Note: the PDK is modified. The flow below ran on ASAP7 with modified .lib files, in which the cells' delays, pin capacitances and power were randomly rescaled. The results are therefore not those of the original ASAP7. The other PDK files (.lef, .gds, wire RC) are unchanged.

`config.mk`:
```
export PLATFORM = asap7
export DESIGN_NAME = dram_cmd_issuer_flat
export DESIGN_NICKNAME = d
export VERILOG_FILES = /design/src/rtl/dram_cmd_issuer_if.sv /design/src/rtl/dram_cmd_issuer.sv /design/src/flat_wrapper.sv
export SDC_FILE = /design/constraint.sdc
export NUM_CORES = 1
export LEC_CHECK = 0
export ABC_CLOCK_PERIOD_IN_PS = 670
export BUFFER_PORTS_ARGS = -buffer_cell BUFx3_ASAP7_75t_R
export CELL_PAD_IN_SITES_DETAIL_PLACEMENT = 1
export CELL_PAD_IN_SITES_GLOBAL_PLACEMENT = 1
export CORE_MARGIN = 1
export CORE_UTILIZATION = 40
export CORNER = WC
export CTS_CLUSTER_SIZE = 14
export DETAILED_ROUTE_END_ITERATION = 8
export PLACE_DENSITY = 0.81
export SYNTH_ARGS = -nofsm -noshare
export SYNTH_HDL_FRONTEND = slang
export SYNTH_SLANG_ARGS = --single-unit
export WC_NLDM_LIB_FILES = /design/modified/asap7sc7p5t_AO_RVT_SS_nldm_211120.lib /design/modified/asap7sc7p5t_INVBUF_RVT_SS_nldm_220122.lib /design/modified/asap7sc7p5t_OA_RVT_SS_nldm_211120.lib /design/modified/asap7sc7p5t_SIMPLE_RVT_SS_nldm_211120.lib /design/modified/asap7sc7p5t_SEQ_RVT_SS_nldm_220123.lib
```
`constraint.sdc`:
```
# times in ps, capacitances in fF
create_clock -name CPU_clock -period 670 [get_ports CPU_clock]
set_clock_uncertainty 10 [all_clocks]
set_input_delay 33.5 -clock CPU_clock [delete_from_list [all_inputs] [get_ports CPU_clock]]
set_output_delay 33.5 -clock CPU_clock [all_outputs]
set_load 2 [all_outputs]
```
`src/rtl/dram_cmd_issuer_if.sv`:
```
// Shared request format, address-decode constants and the queue/issuer/logger handshake bundle.
package global_defs;
    localparam logic [31:0] COL_MASK    = 32'h3FF;
    localparam int          COL_OFFSET  = 0;
    localparam logic [31:0] BANK_MASK   = 32'h3;
    localparam int          BANK_OFFSET = 10;
    localparam logic [31:0] BG_MASK     = 32'h3;
    localparam int          BG_OFFSET   = 12;
    localparam logic [31:0] ROW_MASK    = 32'h7FFF;
    localparam int          ROW_OFFSET  = 14;

    localparam logic [2:0] CMD_NOP = 3'd0;
    localparam logic [2:0] CMD_ACT = 3'd1;
    localparam logic [2:0] CMD_RD  = 3'd2;
    localparam logic [2:0] CMD_WR  = 3'd3;
    localparam logic [2:0] CMD_PRE = 3'd4;

    typedef struct packed {
        logic [1:0]  opcode;
        logic [31:0] address;
    } parser_out_struct;
endpackage

interface dram_cmd_issuer_if;
    import global_defs::*;

    parser_out_struct req_in;
    logic             req_valid;
    logic             req_ready;
    logic             cmd_valid;
    logic [2:0]       cmd;
    logic [1:0]       cmd_bg;
    logic [1:0]       cmd_bank;
    logic [14:0]      cmd_row;
    logic [9:0]       cmd_col;
    logic             done;
    logic             drop_err;

    modport master (
        output req_in, req_valid,
        input  req_ready, cmd_valid, cmd, cmd_bg, cmd_bank, cmd_row, cmd_col, done, drop_err
    );
    modport slave (
        input  req_in, req_valid,
        output req_ready, cmd_valid, cmd, cmd_bg, cmd_bank, cmd_row, cmd_col, done, drop_err
    );
endinterface

```
`src/rtl/dram_cmd_issuer.sv`:
```
// Decodes one queued request and issues its DDR4 ACT/RD/WR/PRE sequence on even CPU_clock slots.
// Define OPEN_PAGE_EN to keep rows open across transactions via a per-bg/bank open-row table.
module dram_cmd_issuer
    import global_defs::*;
#(
    parameter int TRCD   = 24,
    parameter int TCL    = 24,
    parameter int TCWL   = 20,
    parameter int TBURST = 4,
    parameter int TWR    = 20,
    parameter int TRP    = 24
) (
    input  logic             CPU_clock,
    input  logic             rst_n,
    dram_cmd_issuer_if.slave bus
);
    typedef enum logic [2:0] {IDLE, WAIT_SLOT, ACT, WAIT_RCD, CAS, WAIT_DATA, PRE, WAIT_RP} state_t;

    // Intervals in CPU cycles; all even so every command lands on a DRAM slot.
    localparam logic [15:0] T_RCD = 16'(2 * TRCD);
    localparam logic [15:0] T_RD  = 16'(2 * (TCL + TBURST));
    localparam logic [15:0] T_WR  = 16'(2 * (TCWL + TBURST + TWR));
    localparam logic [15:0] T_RP  = 16'(2 * TRP);

    state_t      state_q, state_d, first_q, first_d, go;
    logic        phase_q;
    logic [15:0] timer_q, timer_d;
    logic [1:0]  bg_q, bg_d, bank_q, bank_d;
    logic [14:0] row_q, row_d;
    logic [9:0]  col_q, col_d;
    logic        wr_q, wr_d;
    logic [2:0]  cmd_q, cmd_d;
    logic [1:0]  out_bg_q, out_bg_d, out_bank_q, out_bank_d;
    logic [14:0] out_row_q, out_row_d;
    logic [9:0]  out_col_q, out_col_d;
    logic        done_q, done_d, drop_q, drop_d, ready_q;

    logic [1:0]  dec_bg, dec_bank;
    logic [14:0] dec_row;
    logic [9:0]  dec_col;

    assign dec_bg   = 2'((bus.req_in.address >> BG_OFFSET) & BG_MASK);
    assign dec_bank = 2'((bus.req_in.address >> BANK_OFFSET) & BANK_MASK);
    assign dec_row  = 15'((bus.req_in.address >> ROW_OFFSET) & ROW_MASK);
    assign dec_col  = 10'((bus.req_in.address >> COL_OFFSET) & COL_MASK);

`ifdef OPEN_PAGE_EN
    logic [15:0] open_vld_q;
    logic [14:0] open_row_q [16];
    logic [3:0]  dec_idx;

    assign dec_idx = {dec_bg, dec_bank};

    always_comb begin
        if (!open_vld_q[dec_idx])                  go = ACT;
        else if (open_row_q[dec_idx] == dec_row)   go = CAS;
        else                                       go = PRE;
    end

    always_ff @(posedge CPU_clock) begin
        if (!rst_n) begin
            open_vld_q <= '0;
            for (int i = 0; i < 16; i++) open_row_q[i] <= '0;
        end else if (cmd_d == CMD_ACT) begin
            open_vld_q[{bg_d, bank_d}] <= 1'b1;
            open_row_q[{bg_d, bank_d}] <= row_d;
        end
    end
`else
    assign go = ACT;
`endif

    always_comb begin
        state_d    = state_q;
        first_d    = first_q;
        timer_d    = timer_q;
        bg_d       = bg_q;
        bank_d     = bank_q;
        row_d      = row_q;
        col_d      = col_q;
        wr_d       = wr_q;
        cmd_d      = CMD_NOP;
        out_bg_d   = '0;
        out_bank_d = '0;
        out_row_d  = '0;
        out_col_d  = '0;
        done_d     = 1'b0;
        drop_d     = 1'b0;
        case (state_q)
            IDLE: if (bus.req_valid) begin
                if (bus.req_in.opcode > 2'd2) begin
                    drop_d = 1'b1;
                end else begin
                    bg_d   = dec_bg;
                    bank_d = dec_bank;
                    row_d  = dec_row;
                    col_d  = dec_col;
                    wr_d   = (bus.req_in.opcode == 2'd1);
                    // Odd cycle now means the next cycle is a command slot.
                    if (phase_q) begin
                        state_d = go;
                    end else begin
                        state_d = WAIT_SLOT;
                        first_d = go;
                    end
                end
            end
            WAIT_SLOT: state_d = first_q;
            ACT: begin state_d = WAIT_RCD;  timer_d = timer_q - 16'd1; end
            CAS: begin state_d = WAIT_DATA; timer_d = timer_q - 16'd1; end
            PRE: begin state_d = WAIT_RP;   timer_d = timer_q - 16'd1; end
            WAIT_RCD:
                if (timer_q == 16'd1) state_d = CAS;
                else                  timer_d = timer_q - 16'd1;
            WAIT_DATA:
                if (timer_q == 16'd1) begin
`ifdef OPEN_PAGE_EN
                    state_d = IDLE;
                    done_d  = 1'b1;
`else
                    state_d = PRE;
`endif
                end else timer_d = timer_q - 16'd1;
            WAIT_RP:
                if (timer_q == 16'd1) begin
`ifdef OPEN_PAGE_EN
                    state_d = ACT;
`else
                    state_d = IDLE;
                    done_d  = 1'b1;
`endif
                end else timer_d = timer_q - 16'd1;
            default: state_d = IDLE;
        endcase

        if (bus.req_valid && !ready_q) drop_d = 1'b1;

        // Command states are entered for exactly one cycle, so entry is the issue point.
        case (state_d)
            ACT: begin
                cmd_d      = CMD_ACT;
                timer_d    = T_RCD;
                out_bg_d   = bg_d;
                out_bank_d = bank_d;
                out_row_d  = row_d;
            end
            CAS: begin
                cmd_d      = wr_d ? CMD_WR : CMD_RD;
                timer_d    = wr_d ? T_WR : T_RD;
                out_bg_d   = bg_d;
                out_bank_d = bank_d;
                out_col_d  = col_d;
            end
            PRE: begin
                cmd_d      = CMD_PRE;
                timer_d    = T_RP;
                out_bg_d   = bg_d;
                out_bank_d = bank_d;
            end
            default: ;
        endcase
    end

    always_ff @(posedge CPU_clock) begin
        if (!rst_n) begin
            state_q    <= IDLE;
            first_q    <= IDLE;
            phase_q    <= 1'b0;
            timer_q    <= '0;
            bg_q       <= '0;
            bank_q     <= '0;
            row_q      <= '0;
            col_q      <= '0;
            wr_q       <= 1'b0;
            cmd_q      <= CMD_NOP;
            out_bg_q   <= '0;
            out_bank_q <= '0;
            out_row_q  <= '0;
            out_col_q  <= '0;
            done_q     <= 1'b0;
            drop_q     <= 1'b0;
            ready_q    <= 1'b1;
        end else begin
            state_q    <= state_d;
            first_q    <= first_d;
            phase_q    <= ~phase_q;
            timer_q    <= timer_d;
            bg_q       <= bg_d;
            bank_q     <= bank_d;
            row_q      <= row_d;
            col_q      <= col_d;
            wr_q       <= wr_d;
            cmd_q      <= cmd_d;
            out_bg_q   <= out_bg_d;
            out_bank_q <= out_bank_d;
            out_row_q  <= out_row_d;
            out_col_q  <= out_col_d;
            done_q     <= done_d;
            drop_q     <= drop_d;
            ready_q    <= (state_d == IDLE);
        end
    end

    assign bus.req_ready = ready_q;
    assign bus.cmd_valid = (cmd_q != CMD_NOP);
    assign bus.cmd       = cmd_q;
    assign bus.cmd_bg    = out_bg_q;
    assign bus.cmd_bank  = out_bank_q;
    assign bus.cmd_row   = out_row_q;
    assign bus.cmd_col   = out_col_q;
    assign bus.done      = done_q;
    assign bus.drop_err  = drop_q;
endmodule

```
`src/flat_wrapper.sv`:
```
// flat-port wrapper written by rule: the top's interface ports become plain ports
module dram_cmd_issuer_flat import global_defs::*;
#(
    parameter int TRCD   = 24,
    parameter int TCL    = 24,
    parameter int TCWL   = 20,
    parameter int TBURST = 4,
    parameter int TWR    = 20,
    parameter int TRP    = 24
)
  (CPU_clock, rst_n, bus_req_in, bus_req_valid, bus_req_ready, bus_cmd_valid, bus_cmd, bus_cmd_bg, bus_cmd_bank, bus_cmd_row, bus_cmd_col, bus_done, bus_drop_err);
  dram_cmd_issuer_if bus_i ();
  input  logic CPU_clock;
  input  logic rst_n;
  input wire logic [$bits(bus_i.req_in)-1:0] bus_req_in;
  input wire logic [$bits(bus_i.req_valid)-1:0] bus_req_valid;
  output wire logic [$bits(bus_i.req_ready)-1:0] bus_req_ready;
  output wire logic [$bits(bus_i.cmd_valid)-1:0] bus_cmd_valid;
  output wire logic [$bits(bus_i.cmd)-1:0] bus_cmd;
  output wire logic [$bits(bus_i.cmd_bg)-1:0] bus_cmd_bg;
  output wire logic [$bits(bus_i.cmd_bank)-1:0] bus_cmd_bank;
  output wire logic [$bits(bus_i.cmd_row)-1:0] bus_cmd_row;
  output wire logic [$bits(bus_i.cmd_col)-1:0] bus_cmd_col;
  output wire logic [$bits(bus_i.done)-1:0] bus_done;
  output wire logic [$bits(bus_i.drop_err)-1:0] bus_drop_err;
  assign bus_i.req_in = bus_req_in;
  assign bus_i.req_valid = bus_req_valid;
  assign bus_req_ready = bus_i.req_ready;
  assign bus_cmd_valid = bus_i.cmd_valid;
  assign bus_cmd = bus_i.cmd;
  assign bus_cmd_bg = bus_i.cmd_bg;
  assign bus_cmd_bank = bus_i.cmd_bank;
  assign bus_cmd_row = bus_i.cmd_row;
  assign bus_cmd_col = bus_i.cmd_col;
  assign bus_done = bus_i.done;
  assign bus_drop_err = bus_i.drop_err;
  dram_cmd_issuer #(.TRCD(TRCD), .TCL(TCL), .TCWL(TCWL), .TBURST(TBURST), .TWR(TWR), .TRP(TRP)) u_core (.CPU_clock(CPU_clock), .rst_n(rst_n), .bus(bus_i));
endmodule
```
`asap7_excerpts/config.mk`:
```
# Some lines of asap7/config.mk
# The design's config.mk overrides what is set with ?=.
export DONT_USE_CELLS          = *x1p*_ASAP7* *xp*_ASAP7*
export DONT_USE_CELLS          += SDF* ICG*
export MIN_ROUTING_LAYER       ?= M2
export MIN_CLK_ROUTING_LAYER   ?= M4
export MAX_ROUTING_LAYER       ?= M7
```
`asap7_excerpts/tech.lef`:
```
# Some lines of asap7/lef/asap7_tech_1x_201209.lef
LAYER M2
  TYPE ROUTING ;
  DIRECTION HORIZONTAL ;
  WIDTH 0.018 ;
  PITCH 0.045 0.036 ;
END M2
LAYER M3
  TYPE ROUTING ;
  DIRECTION VERTICAL ;
  PITCH 0.036 ;
  WIDTH 0.018 ;
END M3
LAYER M4
  TYPE ROUTING ;
  DIRECTION HORIZONTAL ;
  PITCH 0.048 ;
  WIDTH 0.024 ;
END M4
LAYER M5
  TYPE ROUTING ;
  DIRECTION VERTICAL ;
  PITCH 0.048 ;
  WIDTH 0.024 ;
END M5
LAYER M6
  TYPE ROUTING ;
  DIRECTION HORIZONTAL ;
  PITCH 0.064 ;
  WIDTH 0.032 ;
END M6
LAYER M7
  TYPE ROUTING ;
  DIRECTION VERTICAL ;
  PITCH 0.064 ;
  WIDTH 0.032 ;
  TYPE ROUTING ;
  DIRECTION VERTICAL ;
END M7
# Some lines of asap7/lef/asap7sc7p5t_28_R_1x_220121a.lef
SITE asap7sc7p5t
  CLASS CORE ;
  SIZE 0.054 BY 0.270 ;
END asap7sc7p5t
```
`asap7_excerpts/setRC.tcl`:
```
# Some lines of asap7/setRC.tcl
# kohm/um and fF/um, for estimates until the routed wires are extracted.
set_layer_rc -layer M2 -resistance 4.62311E-02 -capacitance 1.84542E-01
set_layer_rc -layer M3 -resistance 3.63251E-02 -capacitance 1.53955E-01
set_layer_rc -layer M4 -resistance 2.03083E-02 -capacitance 1.89434E-01
set_layer_rc -layer M5 -resistance 1.93005E-02 -capacitance 1.71593E-01
set_layer_rc -layer M6 -resistance 1.18619E-02 -capacitance 1.76146E-01
set_layer_rc -layer M7 -resistance 1.25311E-02 -capacitance 1.47030E-01
set_wire_rc -signal -resistance 3.23151E-02 -capacitance 1.73323E-01
set_wire_rc -clock -resistance 5.13971E-02 -capacitance 1.44549E-01
```
`asap7_excerpts/modified/cells.lib`:
```
/* Modified .lib (not the original ASAP7 values) */
/* Excerpt of the modified library that the flow read. It holds, for a selection of cell families,
   the type with the most total area after synthesis (run 1). It also covers part of the worst setup
   path after layout (run 1). Some of that path's arcs have their delay table, with only the index
   points near the path's slews and loads. Where several tables fit an arc's edges, the slowest sets
   its delay; tables that set no delay on this path are left out. Further tables are examples, with
   their first few index points only. Units and nominal conditions, the same in each file, are given
   once. Other cells, attributes and tables are omitted. */
/* /design/modified/asap7sc7p5t_AO_RVT_SS_nldm_211120.lib (modified) */
library (asap7sc7p5t_AO_RVT_SS_nldm_211120) {
  delay_model : table_lookup;
  capacitive_load_unit (1,ff);
  leakage_power_unit : "1pW";
  time_unit : "1ps";
  voltage_unit : "1V";
  nom_voltage : 0.63;
  lu_table_template (delay_template_7x7_x1) {
    variable_1 : input_net_transition;
    variable_2 : total_output_net_capacitance;
  }
  cell (AO31x2_ASAP7_75t_R) {
    area : 0.23328;
    leakage_power () {
      value : 2275.92;
    }
    pin (Y) {
      direction : output;
      function : "(A1 * A2 * A3) + (B)";
      timing () {
        related_pin : "A1";
        timing_sense : positive_unate;
        timing_type : combinational;
        cell_rise (delay_template_7x7_x1) {
          index_1 ("5, 10, 20");
          index_2 ("1.44, 2.88, 5.76");
          values ( \
            "45.3758, 54.1726, 69.5414", \
            "47.3617, 56.1528, 71.5248", \
            "52.0442, 60.7903, 76.1658" \
          );
        }
      }
    }
    pin (A1) {
      direction : input;
      capacitance : 1.02485;
    }
    pin (A2) {
      direction : input;
      capacitance : 0.952211;
    }
    pin (A3) {
      direction : input;
      capacitance : 0.942882;
    }
    pin (B) {
      direction : input;
      capacitance : 0.85922;
    }
  }
}
/* /design/modified/asap7sc7p5t_INVBUF_RVT_SS_nldm_220122.lib (modified) */
library (asap7sc7p5t_INVBUF_RVT_SS_nldm_211120) {
  lu_table_template (delay_template_7x7_x1) {
    variable_1 : input_net_transition;
    variable_2 : total_output_net_capacitance;
  }
  cell (BUFx24_ASAP7_75t_R) {
    area : 0.4374;
    pin (Y) {
      direction : output;
      function : "A";
      timing () {
        related_pin : "A";
        timing_sense : positive_unate;
        timing_type : combinational;
        cell_fall (delay_template_7x7_x1) {
          index_1 ("10, 20, 40");
          index_2 ("46.08, 92.16, 184.32");
          values ( \
            "60.1959, 75.1784, 102.282", \
            "64.4698, 79.4358, 106.574", \
            "73.7224, 88.7727, 115.893" \
          );
        }
      }
    }
    pin (A) {
      direction : input;
      capacitance : 2.55721;
    }
  }
  cell (BUFx2_ASAP7_75t_R) {
    area : 0.0729;
    leakage_power () {
      value : 1018.39;
    }
    pin (Y) {
      direction : output;
      function : "A";
    }
    pin (A) {
      direction : input;
      capacitance : 0.592605;
    }
  }
  cell (BUFx3_ASAP7_75t_R) {
    area : 0.08748;
    pin (Y) {
      direction : output;
      function : "A";
      timing () {
        related_pin : "A";
        timing_sense : positive_unate;
        timing_type : combinational;
        cell_rise (delay_template_7x7_x1) {
          index_1 ("40, 80, 160");
          index_2 ("2.88, 5.76");
          values ( \
            "45.527, 53.5913", \
            "57.4547, 65.732", \
            "74.2415, 82.7878" \
          );
        }
      }
    }
    pin (A) {
      direction : input;
      capacitance : 0.687617;
    }
  }
  cell (INVx1_ASAP7_75t_R) {
    area : 0.04374;
    leakage_power () {
      value : 438.438;
    }
    pin (Y) {
      direction : output;
      function : "!A";
      timing () {
        related_pin : "A";
        timing_sense : negative_unate;
        timing_type : combinational;
        cell_rise (delay_template_7x7_x1) {
          index_1 ("5, 10");
          index_2 ("0.72, 1.44");
          values ( \
            "10.3335, 15.2082", \
            "12.1737, 17.0821" \
          );
        }
      }
    }
    pin (A) {
      direction : input;
      capacitance : 0.526677;
    }
  }
}
/* /design/modified/asap7sc7p5t_OA_RVT_SS_nldm_211120.lib (modified) */
library (asap7sc7p5t_OA_RVT_SS_nldm_211120) {
  lu_table_template (delay_template_7x7_x1) {
    variable_1 : input_net_transition;
    variable_2 : total_output_net_capacitance;
  }
  power_lut_template (power_template_7x7_x1) {
    variable_1 : input_transition_time;
    variable_2 : total_output_net_capacitance;
  }
  cell (OA211x2_ASAP7_75t_R) {
    area : 0.11664;
    leakage_power () {
      value : 965.23;
    }
    pin (Y) {
      direction : output;
      function : "(A1 * B * C) + (A2 * B * C)";
      timing () {
        related_pin : "B";
        timing_sense : positive_unate;
        timing_type : combinational;
        when : "(A1 * !A2 * C)";
        cell_rise (delay_template_7x7_x1) {
          index_1 ("20, 40, 80");
          index_2 ("1.44, 2.88, 5.76");
          values ( \
            "61.7782, 71.1609, 86.8992", \
            "69.2423, 78.5961, 94.3206", \
            "81.9922, 91.473, 107.35" \
          );
        }
      }
      internal_power () {
        related_pin : "C";
        when : "(!A1 * A2 * B)";
        rise_power (power_template_7x7_x1) {
          index_1 ("5, 10, 20");
          index_2 ("1.44, 2.88");
          values ( \
            "0.106711, 0.109507", \
            "0.106209, 0.109014", \
            "0.105326, 0.108353" \
          );
        }
      }
    }
    pin (A1) {
      direction : input;
      capacitance : 0.50682;
    }
    pin (A2) {
      direction : input;
      capacitance : 0.539171;
    }
    pin (B) {
      direction : input;
      capacitance : 0.408735;
    }
    pin (C) {
      direction : input;
      capacitance : 0.420175;
    }
  }
}
/* /design/modified/asap7sc7p5t_SIMPLE_RVT_SS_nldm_211120.lib (modified) */
library (asap7sc7p5t_SIMPLE_RVT_SS_nldm_211120) {
  lu_table_template (delay_template_7x7_x1) {
    variable_1 : input_net_transition;
    variable_2 : total_output_net_capacitance;
  }
  power_lut_template (power_template_7x7_x1) {
    variable_1 : input_transition_time;
    variable_2 : total_output_net_capacitance;
  }
  cell (AND2x2_ASAP7_75t_R) {
    area : 0.08748;
    leakage_power () {
      value : 1287.32;
    }
    pin (Y) {
      direction : output;
      function : "(A * B)";
      internal_power () {
        related_pin : "B";
        rise_power (power_template_7x7_x1) {
          index_1 ("5, 10");
          index_2 ("1.44, 2.88");
          values ( \
            "0.0999706, 0.104327", \
            "0.098748, 0.102815" \
          );
        }
      }
    }
    pin (A) {
      direction : input;
      capacitance : 0.456446;
    }
    pin (B) {
      direction : input;
      capacitance : 0.500196;
    }
  }
  cell (AND3x2_ASAP7_75t_R) {
    area : 0.10206;
    pin (Y) {
      direction : output;
      function : "(A * B * C)";
      timing () {
        related_pin : "B";
        timing_sense : positive_unate;
        timing_type : combinational;
        cell_rise (delay_template_7x7_x1) {
          index_1 ("20, 40, 80");
          index_2 ("2.88, 5.76");
          values ( \
            "66.741, 81.2243", \
            "73.035, 87.4669", \
            "84.9815, 99.6378" \
          );
        }
      }
    }
    pin (A) {
      direction : input;
      capacitance : 0.559029;
    }
    pin (B) {
      direction : input;
      capacitance : 0.519672;
    }
    pin (C) {
      direction : input;
      capacitance : 0.553066;
    }
  }
  cell (NAND2x1_ASAP7_75t_R) {
    area : 0.08748;
    leakage_power () {
      value : 448.756;
    }
    pin (Y) {
      direction : output;
      function : "(!A) + (!B)";
      timing () {
        related_pin : "B";
        timing_sense : negative_unate;
        timing_type : combinational;
        cell_fall (delay_template_7x7_x1) {
          index_1 ("40, 80, 160");
          index_2 ("0.72, 1.44");
          values ( \
            "16.3886, 21.0742", \
            "20.9787, 27.4061", \
            "26.3868, 35.3696" \
          );
        }
      }
    }
    pin (A) {
      direction : input;
      capacitance : 0.924899;
    }
    pin (B) {
      direction : input;
      capacitance : 0.924444;
    }
  }
  cell (NOR2x1_ASAP7_75t_R) {
    area : 0.08748;
    leakage_power () {
      value : 784.467;
    }
    pin (Y) {
      direction : output;
      function : "(!A * !B)";
      timing () {
        related_pin : "A";
        timing_sense : negative_unate;
        timing_type : combinational;
        cell_rise (delay_template_7x7_x1) {
          index_1 ("5, 10, 20");
          index_2 ("0.72, 1.44, 2.88");
          values ( \
            "16.5942, 22.1278, 33.0743", \
            "18.5364, 24.1111, 35.1025", \
            "21.8986, 27.5149, 38.5733" \
          );
        }
      }
    }
    pin (A) {
      direction : input;
      capacitance : 0.874391;
    }
    pin (B) {
      direction : input;
      capacitance : 0.888758;
    }
  }
  cell (OR2x2_ASAP7_75t_R) {
    area : 0.08748;
    leakage_power () {
      value : 731.195;
    }
    pin (Y) {
      direction : output;
      function : "(A) + (B)";
      timing () {
        related_pin : "B";
        timing_sense : positive_unate;
        timing_type : combinational;
        cell_fall (delay_template_7x7_x1) {
          index_1 ("20, 40");
          index_2 ("1.44, 2.88");
          values ( \
            "62.4598, 70.887", \
            "72.5083, 80.8689" \
          );
        }
      }
    }
    pin (A) {
      direction : input;
      capacitance : 0.510877;
    }
    pin (B) {
      direction : input;
      capacitance : 0.525767;
    }
  }
  cell (XNOR2x2_ASAP7_75t_R) {
    area : 0.16038;
    leakage_power () {
      value : 2033.58;
    }
    pin (Y) {
      direction : output;
      function : "(A * B) + (!A * !B)";
      timing () {
        related_pin : "A";
        timing_sense : positive_unate;
        timing_type : combinational;
        when : "B";
        cell_rise (delay_template_7x7_x1) {
          index_1 ("5, 10, 20");
          index_2 ("1.44, 2.88");
          values ( \
            "31.2591, 37.028", \
            "32.5564, 38.3273", \
            "35.1132, 40.8736" \
          );
        }
      }
    }
    pin (A) {
      direction : input;
      capacitance : 0.938279;
    }
    pin (B) {
      direction : input;
      capacitance : 0.893143;
    }
  }
}
/* /design/modified/asap7sc7p5t_SEQ_RVT_SS_nldm_220123.lib (modified) */
library (asap7sc7p5t_SEQ_RVT_SS_nldm_220123) {
  lu_table_template (delay_template_7x7) {
    variable_1 : input_net_transition;
    variable_2 : total_output_net_capacitance;
  }
  power_lut_template (passive_power_template_7x1) {
    variable_1 : input_transition_time;
  }
  cell (DFFHQNx1_ASAP7_75t_R) {
    area : 0.2916;
    leakage_power () {
      value : 1637.08;
    }
    pin (QN) {
      direction : output;
      function : "IQN";
      timing () {
        related_pin : "CLK";
        timing_sense : non_unate;
        timing_type : rising_edge;
        cell_rise (delay_template_7x7) {
          index_1 ("20, 40, 80, 160");
          index_2 ("1.44, 2.88");
          values ( \
            "120.557, 138.952", \
            "130.551, 148.945", \
            "145.78, 164.178", \
            "167.393, 185.792" \
          );
        }
      }
    }
    pin (CLK) {
      direction : input;
      capacitance : 0.558298;
      internal_power () {
        when : "(!D * !QN)";
        fall_power (passive_power_template_7x1) {
          index_1 ("5, 10, 20");
          values ( \
            "0.370068, 0.368343, 0.364984" \
          );
        }
      }
    }
    pin (D) {
      direction : input;
      capacitance : 0.655908;
    }
    ff (IQN,IQNN) {
      clocked_on : "CLK";
      next_state : "!D";
    }
  }
}
```
Results with the modified .lib:
## Word level (Yosys, flattened, before mapping)

Cells that the tools add are included.

| storage, ports and cells | value |
|---|---|
| bits in registers | 86 |
| input port bits | 37 |
| output and inout bits | 36 |
| logic and storage cells | 83 |

| operators by class | value |
|---|---|
| $add $sub $neg | 1 |
| magnitude comparators | 1 |
| equality and inequality tests | 13 |
| muxes and demuxes | 33 |
| bitwise logic cells | 2 |
| reduce and logical (&&, ||, !) cells | 16 |

Operator list:

| kind | count |
|---|---|
| 16-bit case mux with 2 select lines | 2 |
| 15-bit 2-to-1 mux | 3 |
| 10-bit 2-to-1 mux | 3 |
| 3-bit case mux with 8 select lines | 1 |
| 3-bit equality test, second input constant | 6 |
| 16-bit by 1-bit equality test with 1-bit output, second input constant | 1 |
| 16-bit 2-to-1 mux | 1 |
| 16-bit by 1-bit subtractor with 16-bit output, second input constant | 1 |
| 3-bit 2-to-1 mux | 5 |
| 2-bit 2-to-1 mux | 7 |
| 2-bit AND reduction | 5 |
| 3-bit by 2-bit equality test with 1-bit output, second input constant | 3 |
| 1-bit 2-to-1 mux | 9 |
| 3-bit case mux with 3 select lines | 1 |
| 3-bit OR reduction | 3 |
| 7-bit 2-to-1 mux | 1 |
| 3-bit zero test | 2 |
| 4-bit != test, second input constant | 1 |
| 4-bit AND reduction | 1 |
| 4-bit nonzero test | 1 |
| 3-bit by 1-bit equality test with 1-bit output, second input constant | 1 |
| 3-bit nonzero test | 1 |
| 2-bit by 1-bit equality test with 1-bit output, second input constant | 1 |
| 2-bit greater-than comparator, second input constant | 1 |
| other kinds (4) | 5 |

## Logic depth before layout (Yosys ltp)

Gate-level depths: netlist (run 1).

| depth | value |
|---|---|
| depth in word-level cells | 8 |
| gate-level depth with buffers | 9 |
| depth with buffers taken out | 6 |

## Worst setup path after synthesis (run 1)

No wires, ideal clock.

| timing path | value |
|---|---|
| path type | reg2reg |
| start | register u_core.timer_q[8] |
| end | register u_core.timer_q[11] |
| library setup time | 44.1 ps |
| data arrival time | 691.1 ps |
| required time | 615.9 ps |
| path slack | -75.2 ps |
| cell stages (with the launch flop) | 8 |
| period minus slack after synthesis | 745.2 ps |
| path through | DFFHQNx1 AND5x2 AND3x2 AOI22x1 AO211x2 AND3x2 BUFx6f OA21x2 |

| between the ends | value |
|---|---|
| longest elaborated chain between the ends | 7 |
| elaborated cells between the ends (all ways) | 16 |

Ends and longest elaborated chain:

| element | RTL line | source |
|---|---|---|
| from (decl) | dram_cmd_issuer.sv:27 | `logic [15:0] timer_q, timer_d;` |
| from (signal assigned) | dram_cmd_issuer.sv:187 | `timer_q <= timer_d;` |
| 16-bit by 1-bit equality test with 1-bit output | dram_cmd_issuer.sv:113, dram_cmd_issuer.sv:116, dram_cmd_issuer.sv:125 |  |
| 3-bit 2-to-1 mux (on tied branches) | dram_cmd_issuer.sv:125, dram_cmd_issuer.sv:113, dram_cmd_issuer.sv:116 |  |
| 3-bit case mux with 8 select lines | dram_cmd_issuer.sv:89 | `case (state_q)` |
| 3-bit equality test or 3-bit by 2-bit equality test with 1-bit output (tied branches) | dram_cmd_issuer.sv:139 | `case (state_d)` |
| 2-bit OR reduction (no source line) | n/a |  |
| 4-bit != test (no source line) or 4-bit nonzero test (tied branches) | n/a |  |
| 2-bit AND reduction (no source line) | n/a |  |

Parallel ways exist; a longest one is shown, timed or not. The select of a mux whose other input is x is not followed.
A chain may end at the register's enable or synchronous reset.

## Worst setup path in the final report (run 1)

| timing path | value |
|---|---|
| start | register u_core.state_q[1] |
| end | register u_core.out_col_q[5], in the netlist u_core.bus.cmd_col[5] |

| between the ends | value |
|---|---|
| longest elaborated chain between the ends | 5 |
| elaborated cells between the ends (all ways) | 17 |

Ends and longest elaborated chain:

| element | RTL line | source |
|---|---|---|
| from (decl) | dram_cmd_issuer.sv:25 | `state_t state_q, state_d, first_q, first_d, go;` |
| from (signal assigned) | dram_cmd_issuer.sv:184 | `state_q <= state_d;` |
| 3-bit 2-to-1 mux | dram_cmd_issuer.sv:91 | `if (bus.req_in.opcode > 2'd2) begin` |
| 3-bit 2-to-1 mux | dram_cmd_issuer.sv:90 | `IDLE: if (bus.req_valid) begin` |
| 3-bit case mux with 8 select lines | dram_cmd_issuer.sv:89 |  |
| 3-bit equality test | dram_cmd_issuer.sv:139 |  |
| 2-bit AND reduction (no source line) | n/a |  |
| to (signal assigned) | dram_cmd_issuer.sv:197 | `out_col_q <= out_col_d;` |
| to (decl) | dram_cmd_issuer.sv:35 | `logic [9:0] out_col_q, out_col_d;` |

Parallel ways exist; a longest one is shown, timed or not.

## Cells and area after synthesis (run 1), for the excerpt's cell types

Instances and area:

| library cell | count | area (um^2) |
|---|---|---|
| DFFHQNx1 | 86 | 25.078 |
| AND2x2 | 49 | 4.287 |
| OA211x2 | 35 | 4.082 |
| NAND2x1 | 36 | 3.149 |
| BUFx2 | 31 | 2.260 |
| INVx1 | 47 | 2.056 |
| XNOR2x2 | 8 | 1.283 |
| BUFx3 | 9 | 0.787 |
| NOR2x1 | 7 | 0.612 |
| AO31x2 | 2 | 0.467 |
| OR2x2 | 3 | 0.262 |
| AND3x2 | 2 | 0.204 |
| types not in the excerpt (26) | 68 | 8.194 |
| total | 383 | 52.721 |

## Worst setup path after layout (run 1), arc by arc

Extracted parasitics: loads include the wires, and delays are computed at the effective capacitance, not at the whole load.

| start of the path | value |
|---|---|
| path type | reg2reg |
| clock arrival at the launching flip-flop | 122.7 ps |

Arc by arc:

| library cell | arc | edge in and out | input wire delay (ps) | slew at the input (ps) | load capacitance (fF) | arc delay (ps) |
|---|---|---|---|---|---|---|
| DFFHQNx1 | CLK -> QN | rise -> rise | 0.0 | 56.3 | 2.53 | 150.7 |
| BUFx3 | A -> Y | rise -> rise | 0.1 | 80.1 | 4.62 | 62.3 |
| AND3x2 | B -> Y | rise -> rise | 0.5 | 37.0 | 3.95 | 77.3 |
| NAND2x1 | B -> Y | rise -> fall | 0.3 | 56.0 | 1.31 | 22.6 |
| OR2x2 | B -> Y | fall -> fall | 0.1 | 25.2 | 2.63 | 71.9 |
| BUFx24 | A -> Y | fall -> fall | 0.2 | 38.2 | 50.32 | 63.2 |
| NAND2x1 | B -> Y | fall -> rise | 32.2 | 112.9 | 0.74 | 32.9 |
| OA211x2 | B -> Y | rise -> rise | 0.1 | 37.1 | 1.43 | 68.0 |
| AND2x2 | B -> Y | rise -> rise | 0.2 | 37.1 | 0.82 | 46.9 |

| end of the path | value |
|---|---|
| data arrival time | 751.9 ps |
| required time | 753.6 ps |
| path slack | 1.6 ps |

Results with the modified .lib:
==> impl_metrics.csv, run 1 <==
group,metric,value,unit
pwr,cellPowerDensity,4151,mW/mm²
timing,max_freq,1496,MHz
worst_setup_path,reg2reg_slack,2,ps
cts,path_clk_slew,57,ps
logic_synthesis,synthTopCellsByArea,"DFFHQNx1 (48%), AND2x2 (8.1%), OA211x2 (7.7%)",
timing,finalCriticalPeriod,668.4,ps
logic_synthesis,yosysTopAreaCell,"DFFHQNx1",
worst_setup_path,rr_worst_depth,8,
logic_synthesis,synth_top_area_share,47.57,%
run,cap_violations,0,
worst_setup_path,reg2reg_to,"u_core.bus.cmd_col[5]",
route,viasPerCell,6.131,
worst_setup_path,timing.rr.start,"u_core.state_q[1]",
logic_synthesis,ys.flop_type,"DFFHQNx1",
logic_synthesis,synth_xor_area_share,2.434,%
worst_setup_path,endpoint_kind,"flop",
timing,finalHoldViolCount,0,
route,routed_wl,1100,µm
pwr,p_leak,0.4887,µW
route,drt_iter0_drc,43,
logic_synthesis,synth_comb_area_leader,"simple AND/OR/NAND/NOR gates",
place,place_inst,518,
floorplan,io_pins,73,
place,place_ws,-1.357,ps
cts,cts_sinks,86,
grt,overflow,0,
logic_synthesis,yosysMostFrequentCell,"DFFHQNx1",
finish,drive_above_1_share,58.22,%
pwr,ir_drop,1.423,mV
worst_setup_path,endpoint,"u_core.bus.cmd_col[5]",
route,drc,0,
cts,insertion_delay,124,ps
logic_synthesis,synth_cell_types,38,
timing,finalSetupViolCount,0,
cts,clock_path_buffers,2,
timing,tightest_slew,197.0,ps
floorplan,die_h,13.48,µm
worst_setup_path,cp_max_fo,58,
floorplan,die_w,13.48,µm
grt,first_global_vias,3718,
floorplan,core_area,129.8,µm²
timing,rsz0062_at_grt,"no",
floorplan,initial_core_util,40.61,%
run_status,outcome,"finished clean",
grt,grt_max_degree,59,
route,dr_total_vias,3685,
timing,fin_tns_setup,0,ps
place,dp_hpwl,680.8,µm
place,gp_congestion,0.5319,
cts,htreeDepth,3,
cts,cts_tree,"done",
floorplan,rows,42,
worst_setup_path,crit_arrival,752,ps
finish,area_growth,26.72,%
logic_synthesis,synth_fa_ha_area_share,0,%
timing,period_share,99.75,%
pwr,p_total,277.3,µW
finish,antennaDiodeCount,0,
worst_setup_path,criticalPathCategory,"flop to flop",
logic_synthesis,synth_seq_area_share,47.57,%
finish,final_cells,601,
logic_synthesis,syn_area,52.72,µm²
logic_synthesis,synthTopCellsByCount,"DFFHQNx1 (86), AND2x2 (49), INVx1 (47)",
timing,maxSlewViolCount,0,
timing,slew_headroom,38.42,%
cts,cts_made_buffers,9,
finish,layout.nets,549,
worst_setup_path,start_kind,"flop",
route,ant_nets,0,
logic_synthesis,synth-seq-cells,86,
grt,grt_usage,7.615,%
route,drt-pass1-iter-count,4,
hold_path,hold_class,"input port to flop",
worst_setup_path,critPathLaunch,"u_core.state_q[1]",
logic_synthesis,synth_area_per_cell,0.1377,µm²
floorplan,die_area,181.7,µm²
worst_setup_path,required,754,ps
logic_synthesis,syn_inst,383,
timing,setup_ws,1.648,ps
logic_synthesis,synth_nets,420,
grt,grt_pass1_wl,1763,µm
logic_synthesis,async_flop_share,0,%
route,post_drt_wl_per_cell,1.830,µm
logic_synthesis,synth_compound_area_share,15.49,%
cts,root_buffer,"BUFx4",
place,port_buffers,69,
logic_synthesis,yosysWarnings,1,
logic_synthesis,yosys.area_share.simple,23.51,%
-- critical path, stage by stage, from the launching register on --
cell and delay [ps]:
DFFHQNx1 151, BUFx3 62, AND3x2 77, NAND2x1 23, OR2x2 72, BUFx24 63, NAND2x1 33, OA211x2 68
AND2x2 47
-- layer usage --
| metal | wire [µm] | track usage, % | vias to the layer above |
|---|---|---|---|
| M4 | 65 | 2.164 | 48 |
| M5 | 44 | 2.724 | 0 |
| M2 | 417 | 15.30 | 2008 |
| M6 | 0 | 0 | 0 |
| M1 | - | - | 1489 |
| M7 | 0 | 0 | - |
| M3 | 572 | 16.74 | 140 |
-- metrics by stage --
step	instance area, µm²	hold WS, ps	util, %
after global placement	59.91	65.67	46.15
after global routing	66.81	8.253	51.46
after detailed placement	59.91	66.60	46.15
after floorplan	52.72	27.03	-
after CTS	66.53	10.14	51.25
final	66.81	16.06	51.46
-- what timing repair did --
action                                 4_1_cts  5_1_grt
endpoints found under the hold margin       62        0
setup endpoints to repair                    6       32
gates resized for setup                      2        3
pin swaps                                    1        1
setup buffers                                2        2
hold buffers                                63        0
-- where the power goes --
group | internal, µW | switching [µW]
combinational | 38.1 | 49.8
sequential | 114 | 5.89
clock | 17.4 | 51.5
-- sequential cells by signal, summed over array words and instances, names as in the netlist, 2 cells and up --
signal	flops
u_core.timer_q	16
u_core.bank_q	2
u_core.bus.cmd_bank	2
u_core.bus.cmd	3
u_core.bus.cmd_col	10
u_core.state_q	3
u_core.bg_q	2
u_core.bus.cmd_bg	2
u_core.bus.cmd_row	15
u_core.col_q	10
u_core.row_q	15
-- cells by family after synthesis --
family / Yosys count
XOR/XNOR: 8
AO/OA/AOI/OAI: 66
flip-flops: 86
AND/OR/NAND/NOR: 131
buffers and inverters: 92
-- layout make-up --
class / count / area, µm²
Sequential cell: 86 / 25.08
Multi-Input combinational cell: 205 / 22.12
Inverter: 47 / 2.056
Fill cell: 870 / 63.01
Clock inverter: 7 / 0.7873
Tap cell: 84 / 2.449
Clock buffer: 9 / 0.9185
Timing Repair Buffer: 163 / 13.40
-- how the worst min path moves through the flow --
stage / slack [ps] / start / depth (start not counted) / endpoint
finish: 16 / bus_req_in[32] / 4 / u_core.wr_q
global route: 8 / bus_req_in[32] / 4 / u_core.wr_q
CTS: 10 / bus_req_in[32] / 4 / u_core.wr_q
detailed placement: 67 / bus_req_valid / 2 / u_core.bus.drop_err
global placement: 66 / bus_req_valid / 2 / u_core.bus.drop_err
floorplan: 27 / bus_req_valid / 1 / u_core.bus.drop_err
-- layout by cell type (no fill, tap or decap), types with 2 or more instances in the layout --
cell	n
AND2x2	49
AND3x1	14
AND3x4	3
AND4x1	2
AND4x2	7
AND5x1	2
AO21x1	5
AO31x2	2
AO32x1	3
AOI21x1	3
BUFx2	87
BUFx3	74
BUFx4	9
DFFHQNx1	86
INVx1	48
INVx6	3
INVx8	2
NAND2x1	36
NAND3x1	3
NOR2x1	6
OA211x2	35
OA21x2	9
OR2x2	3
OR3x1	2
XNOR2x2	8
Power figures use the tool's default switching activity.
==> run 2, diff against run 1 <==
--- a/config.mk
+++ b/config.mk
@@ -14,7 +14,7 @@
 export CORNER = WC
 export CTS_CLUSTER_SIZE = 14
 export DETAILED_ROUTE_END_ITERATION = 8
-export PLACE_DENSITY = 0.81
+export PLACE_DENSITY = 0.8
 export SYNTH_ARGS = -nofsm -noshare
 export SYNTH_HDL_FRONTEND = slang
 export SYNTH_SLANG_ARGS = --single-unit
Results with the modified .lib:
==> run 2 against run 1 <==
First-iteration DRC count shrank 4.7%. Wire length shrank 0.27%. Via count shrank 0.84%. Sequential power is essentially flat. Cell count grew 1.2%. Highest routed layer unchanged.
==> impl_metrics.csv, run 2 (synthesis results as in run 1) <==
group,metric,value,unit
timing,slew_headroom,38.27,%
timing,finalHoldViolCount,0,
worst_setup_path,endpoint_kind,"flop",
grt,overflow,0,
timing,fin_tns_setup,0,ps
timing,max_freq,1514,MHz
pwr,cellPowerDensity,4099,mW/mm²
finish,area_growth,28.15,%
floorplan,core_area,129.8,µm²
route,ant_nets,0,
hold_path,hold_class,"input port to flop",
finish,antennaDiodeCount,0,
worst_setup_path,timing.rr.start,"u_core.timer_q[8]",
floorplan,io_pins,73,
timing,finalSetupViolCount,0,
route,viasPerCell,6.010,
route,routed_wl,1097,µm
grt,grt_pass1_wl,1734,µm
floorplan,die_w,13.48,µm
place,gp_congestion,0.5447,
worst_setup_path,crit_arrival,741,ps
run_status,outcome,"finished clean",
worst_setup_path,endpoint,"u_core.timer_q[3]",
timing,maxSlewViolCount,0,
worst_setup_path,cp_slowest_stage_delay,140,ps
worst_setup_path,rr_worst_depth,7,
grt,grt_usage,7.532,%
worst_setup_path,cp_max_fo,6,
place,place_ws,-29.86,ps
pwr,ir_drop,1.541,mV
timing,setup_ws,9.427,ps
finish,layout.nets,556,
worst_setup_path,reg2reg_slack,9,ps
cts,root_buffer,"BUFx4",
worst_setup_path,critPathLaunch,"u_core.timer_q[8]",
place,dp_hpwl,681.4,µm
timing,tightest_slew,197.5,ps
route,post_drt_wl_per_cell,1.804,µm
timing,period_share,98.59,%
timing,finalCriticalPeriod,660.6,ps
worst_setup_path,criticalPathCategory,"flop to flop",
place,port_buffers,69,
worst_setup_path,timing.critical_path.mode_cell,"OA211x2",
route,m3_length,573,µm
route,m4WireLength,81,µm
route,drt-m2-wl,406,µm
grt,first_global_vias,3755,
finish,final_cells,608,
floorplan,die_area,181.7,µm²
pwr,p_leak,0.4936,µW
grt,grt_max_degree,59,
cts,cts_made_buffers,9,
finish,regMostFlops,"u_core.timer_q",
timing,whs,14.14,ps
run,cap_violations,0,
cts,path_clk_slew,57,ps
route,dr_total_vias,3654,
cts,cts_sinks,86,
worst_setup_path,crit_chain,"AND5x2, AND3x2, BUFx6f, AND4x2, OR2x2, OA211x2, OA211x2",
worst_setup_path,start_kind,"flop",
finish,layout_common_cells,"BUFx2 (90), DFFHQNx1 (86), BUFx3 (75), AND2x2 (49), INVx1 (47)",
floorplan,rows,42,
worst_setup_path,reg2reg_to,"u_core.timer_q[3]",
cts,insertion_delay,123,ps
worst_setup_path,critPathSlowestCell,"DFFHQNx1",
route,drt-pass1-iter-count,4,
route,drt_iter0_drc,41,
timing,rsz0062_at_grt,"yes",
finish,drive_above_1_share,58.78,%
floorplan,initial_core_util,40.61,%
route,drc,0,
cts,clock_path_buffers,2,
finish,largest_reg_flops,16,
floorplan,die_h,13.48,µm
worst_setup_path,required,750,ps
pwr,p_total,276.9,µW
cts,htreeDepth,3,
cts,cts_tree,"done",
finish,final_common_cell,"BUFx2",
place,place_inst,521,
[run 2: cell count changes in the layout (fill, tap and decap cells not counted), moves of 2 or more]
cell and change:
AND3x2 +2, AND3x4 -2, BUFx2 +3, BUFx6f +3, CKINVDCx5p33 +2, INVx3 +3
INVx6 -2, INVx8 -2
[run 2: how the worst min path moves through the flow]
stage	startpoint	to	slack [ps]	cells after the start
floorplan	bus_req_valid	u_core.bus.drop_err	27	1
CTS	bus_req_in[32]	u_core.wr_q	11	4
global placement	bus_req_valid	u_core.bus.drop_err	66	2
finish	bus_req_in[32]	u_core.wr_q	14	4
detailed placement	bus_req_valid	u_core.bus.drop_err	66	2
global route	bus_req_in[32]	u_core.wr_q	9	4
[run 2: per-layer routing]
metal / up-vias / track usage (%) / part of all wire [%]
M4: 40 / 2.495 / 7.4
M2: 1950 / 14.64 / 37
M6: 0 / 0 / 0
M7: - / 0 / 0
M3: 161 / 17.06 / 52
M5: 0 / 2.216 / 3.2
M1: 1503 / - / -
[run 2: layout make-up]
| cell class | count | area, µm² |
|---|---|---|
| inverters | 47 | 2.056 |
| repair buffers | 170 | 13.91 |
| fillers | 900 | 62.26 |
| well taps | 84 | 2.449 |
| clock buffers | 9 | 0.9185 |
| multi-input cells | 205 | 21.86 |
| flip-flops and latches | 86 | 25.08 |
| clock inverters | 7 | 1.298 |
[run 2: power breakdown]
group	internal (µW)	switching, µW
Sequential	114	5.82
Clock	16.9	50.6
Combinational	38.9	50.2
[run 2: per-stage QoR]
step           area [µm²]  util (%)
3_5_place_dp        60.03     46.24
2_1_floorplan       52.72         -
5_1_grt             67.56     52.04
6_report            67.56     52.04
4_1_cts             67.23     51.79
3_3_place_gp        60.03     46.24
[run 2: repair_timing]
action / 4_1_cts / 5_1_grt
endpoints found under the setup margin: 21 / 39
setup buffers: 5 / 3
endpoints found under the hold margin: 59 / 0
resized for setup: 1 / 5
hold buffers: 63 / 0
pin swaps: 2 / 2
[run 2: worst max-delay path: cells and delay by family, from the launching register on]
family / cells / cell delay, ps
and+or+nand+nor: 4 / 311
AOI/OAI and AO/OA: 2 / 125
DFF: 1 / 140
buffers and inverters: 1 / 41
==> run 3, diff against run 2 <==
--- a/config.mk
+++ b/config.mk
@@ -5,6 +5,7 @@
 export SDC_FILE = /design/constraint.sdc
 export NUM_CORES = 1
 export LEC_CHECK = 0
+export ABC_AREA = 1
 export ABC_CLOCK_PERIOD_IN_PS = 670
 export BUFFER_PORTS_ARGS = -buffer_cell BUFx3_ASAP7_75t_R
 export CELL_PAD_IN_SITES_DETAIL_PLACEMENT = 1
@@ -14,7 +15,8 @@
 export CORNER = WC
 export CTS_CLUSTER_SIZE = 14
 export DETAILED_ROUTE_END_ITERATION = 8
-export PLACE_DENSITY = 0.8
+export PLACE_DENSITY = 0.81
+export SLEW_MARGIN = 30
 export SYNTH_ARGS = -nofsm -noshare
 export SYNTH_HDL_FRONTEND = slang
 export SYNTH_SLANG_ARGS = --single-unit
Results with the modified .lib:
==> run 3 against run 2 <==
Cell count up 9.0%. Global-route usage hardly changed. First-iteration DRC count is 27% higher. Flip-flop and latch count stayed put. Utilization rose by 0.37 points. Synthesized cell count is 13% higher. Non-clock buffer count down 18. Critical path depth is 7 higher. Largest power group unchanged.
==> impl_metrics.csv, run 3 <==
group,metric,value,unit
timing,max_freq,1570,MHz
route,drt_iter0_drc,52,
grt,first_global_vias,3897,
grt,grt_usage,7.495,%
floorplan,die_h,13.68,µm
logic_synthesis,synth-seq-cells,86,
logic_synthesis,yosysWarnings,1,
logic_synthesis,synth_area_per_cell,0.1264,µm²
logic_synthesis,syn_area,54.60,µm²
logic_synthesis,async_flop_share,0,%
floorplan,rows,42,
finish,largest_reg_flops,16,
grt,overflow,0,
timing,finalHoldViolCount,0,
logic_synthesis,synth_cell_types,30,
pwr,p_leak,0.4901,µW
timing,fin_tns_setup,0,ps
finish,antennaDiodeCount,0,
timing,whs,10.91,ps
floorplan,die_w,13.68,µm
route,m3_length,583,µm
finish,ff_latch_area,25.08,µm²
cts,clock_path_buffers,2,
timing,period_share,95.05,%
route,drt-m2-wl,446,µm
floorplan,die_area,187.2,µm²
cts,insertion_delay,126,ps
logic_synthesis,yosysTopAreaCell,"DFFHQNx1",
finish,multi_input_area,22.25,µm²
route,ant_nets,0,
place,place_inst,576,
cts,cts_tree,"done",
cts,cts_made_buffers,9,
pwr,p_total,278.2,µW
timing,rsz0062_at_grt,"no",
finish,regMostFlops,"u_core.timer_q",
logic_synthesis,syn_inst,432,
route,viasPerCell,5.584,
route,routed_wl,1116,µm
grt,grt_pass1_wl,1835,µm
logic_synthesis,synth_top_area_share,45.93,%
worst_setup_path,cp_max_fo,11,
logic_synthesis,synthTopCellsByCount,"DFFHQNx1 (86), INVx1 (80), NAND2x1 (52)",
logic_synthesis,ys.flop_type,"DFFHQNx1",
finish,area_growth,26.38,%
finish,final_common_cell,"DFFHQNx1",
route,drt-pass1-iter-count,3,
floorplan,initial_core_util,41.47,%
finish,layout.nets,611,
grt,grt_max_degree,41,
hold_path,hold_class,"input port to flop",
finish,final_cells,663,
run_status,outcome,"finished clean",
finish,drive_above_1_share,45.77,%
worst_setup_path,crit_arrival,724,ps
worst_setup_path,criticalPathCategory,"flop to flop",
pwr,ir_drop,1.289,mV
cts,root_buffer,"BUFx4",
timing,maxSlewViolCount,0,
logic_synthesis,synth_seq_area_share,45.93,%
place,place_ws,22.01,ps
timing,tightest_slew,145.1,ps
run,cap_violations,0,
cts,cts_sinks,86,
route,post_drt_wl_per_cell,1.683,µm
cts,htreeDepth,3,
route,drc,0,
cts,path_clk_slew,61,ps
route,m4WireLength,45,µm
worst_setup_path,endpoint_kind,"flop",
timing,finalSetupViolCount,0,
worst_setup_path,start_kind,"flop",
place,port_buffers,69,
worst_setup_path,required,757,ps
timing,setup_ws,33.15,ps
pwr,cellPowerDensity,4031,mW/mm²
floorplan,core_area,131.7,µm²
logic_synthesis,synthTopCellsByArea,"DFFHQNx1 (46%), NAND2x1 (8.3%), INVx1 (6.4%)",
place,gp_congestion,0.5387,
timing,finalCriticalPeriod,636.9,ps
logic_synthesis,synth_nets,469,
finish,layout_common_cells,"DFFHQNx1 (86), BUFx2 (83), INVx1 (80), BUFx3 (69), NAND2x1 (52)",
place,dp_hpwl,730.8,µm
route,dr_total_vias,3702,
timing,slew_headroom,54.66,%
floorplan,io_pins,73,
logic_synthesis,yosysMostFrequentCell,"DFFHQNx1",
finish,n_fill_cell,921,
==> run 3: cell count changes after synthesis, moves of 9 or more <==
cell	delta
INVx1	+33
AND3x1	-11
OA211x2	-26
AND2x2	-21
NAND2x2	+9
NAND2x1	+16
BUFx2	-26
NOR2x1	+24
AO21x1	+32
INVx2	+24
==> run 3: worst paths after layout <==
| check | slack, ps | end | startpoint | cells past startpoint |
|---|---|---|---|---|
| max reg2reg | 33 | u_core.timer_q[11] | u_core.timer_q[2] | 14 |
| min | 11 | u_core.row_q[7] | bus_req_in[21] | 6 |
| max | 33 | u_core.timer_q[11] | u_core.timer_q[2] | 14 |
| min reg2reg | 124 | u_core.first_q[1] | u_core.first_q[1] | 1 |
==> run 3: power breakdown <==
part           internal [µW]  switching [µW]  leakage [µW]
Combinational           31.0            55.2         0.353
Sequential               113            6.13         0.119
Clock                   18.6            54.0        0.0183
Total                    162             115         0.490
==> run 3: stage by stage <==
stage                     area (µm²)  util [%]
after floorplan                54.60         -
after global placement         61.79     46.93
after detailed placement       61.79     46.93
after CTS                      68.73     52.20
after global routing           69.01     52.41
final                          69.01     52.41
==> run 3: metal layers <==
metal  global-route usage (%)  vias up  part of all wire, %
M7                          0        -                    0
M6                          0        0                    0
M5                      2.798        0                  3.7
M4                      1.601       45                  4.0
M3                      16.35      122                   52
M2                      15.47     1990                   40
M1                          -     1545                    -
==> run 3: cell type report <==
type	instances	share of cell area [%]
Timing Repair Buffer	152	17.52
Sequential cell	86	36.34
Inverter	107	7.479
Clock inverter	7	1.542
Clock buffer	9	1.331
Tap cell	84	3.550
Multi-Input combinational cell	218	32.24
==> run 3: logic make-up (layout without fill, tap and decap cells) <==
family,count (synthesis),in the layout,share of synthesized area [%]
xor gates and xnor gates,11,11,3.231
DFF,86,86,45.93
AOI/OAI and AO/OA,59,59,10.63
and+or+nand+nor,148,148,26.78
buffers and inverters,128,275,13.43
==> run 3: what timing repair did <==
action	4_1_cts	5_1_grt
hold buffers	68	0
setup buffers	0	3
resized for setup	0	1
endpoints found under the setup margin	0	8
endpoints found under the hold margin	68	0
==> run 3: critical path: stages (launching register included) <==
cell and delay (ps):
DFFHQNx1 164, NAND2x2 38, INVx2 16, NAND2x1 24, NOR2x2 33, NAND3x2 38, NOR2x2 40, AND2x4 57
INVx4 31, NAND2x2 27, INVx4 23, NAND2x2 37, NOR2x1 33, NAND2x1 19, INVx2 12
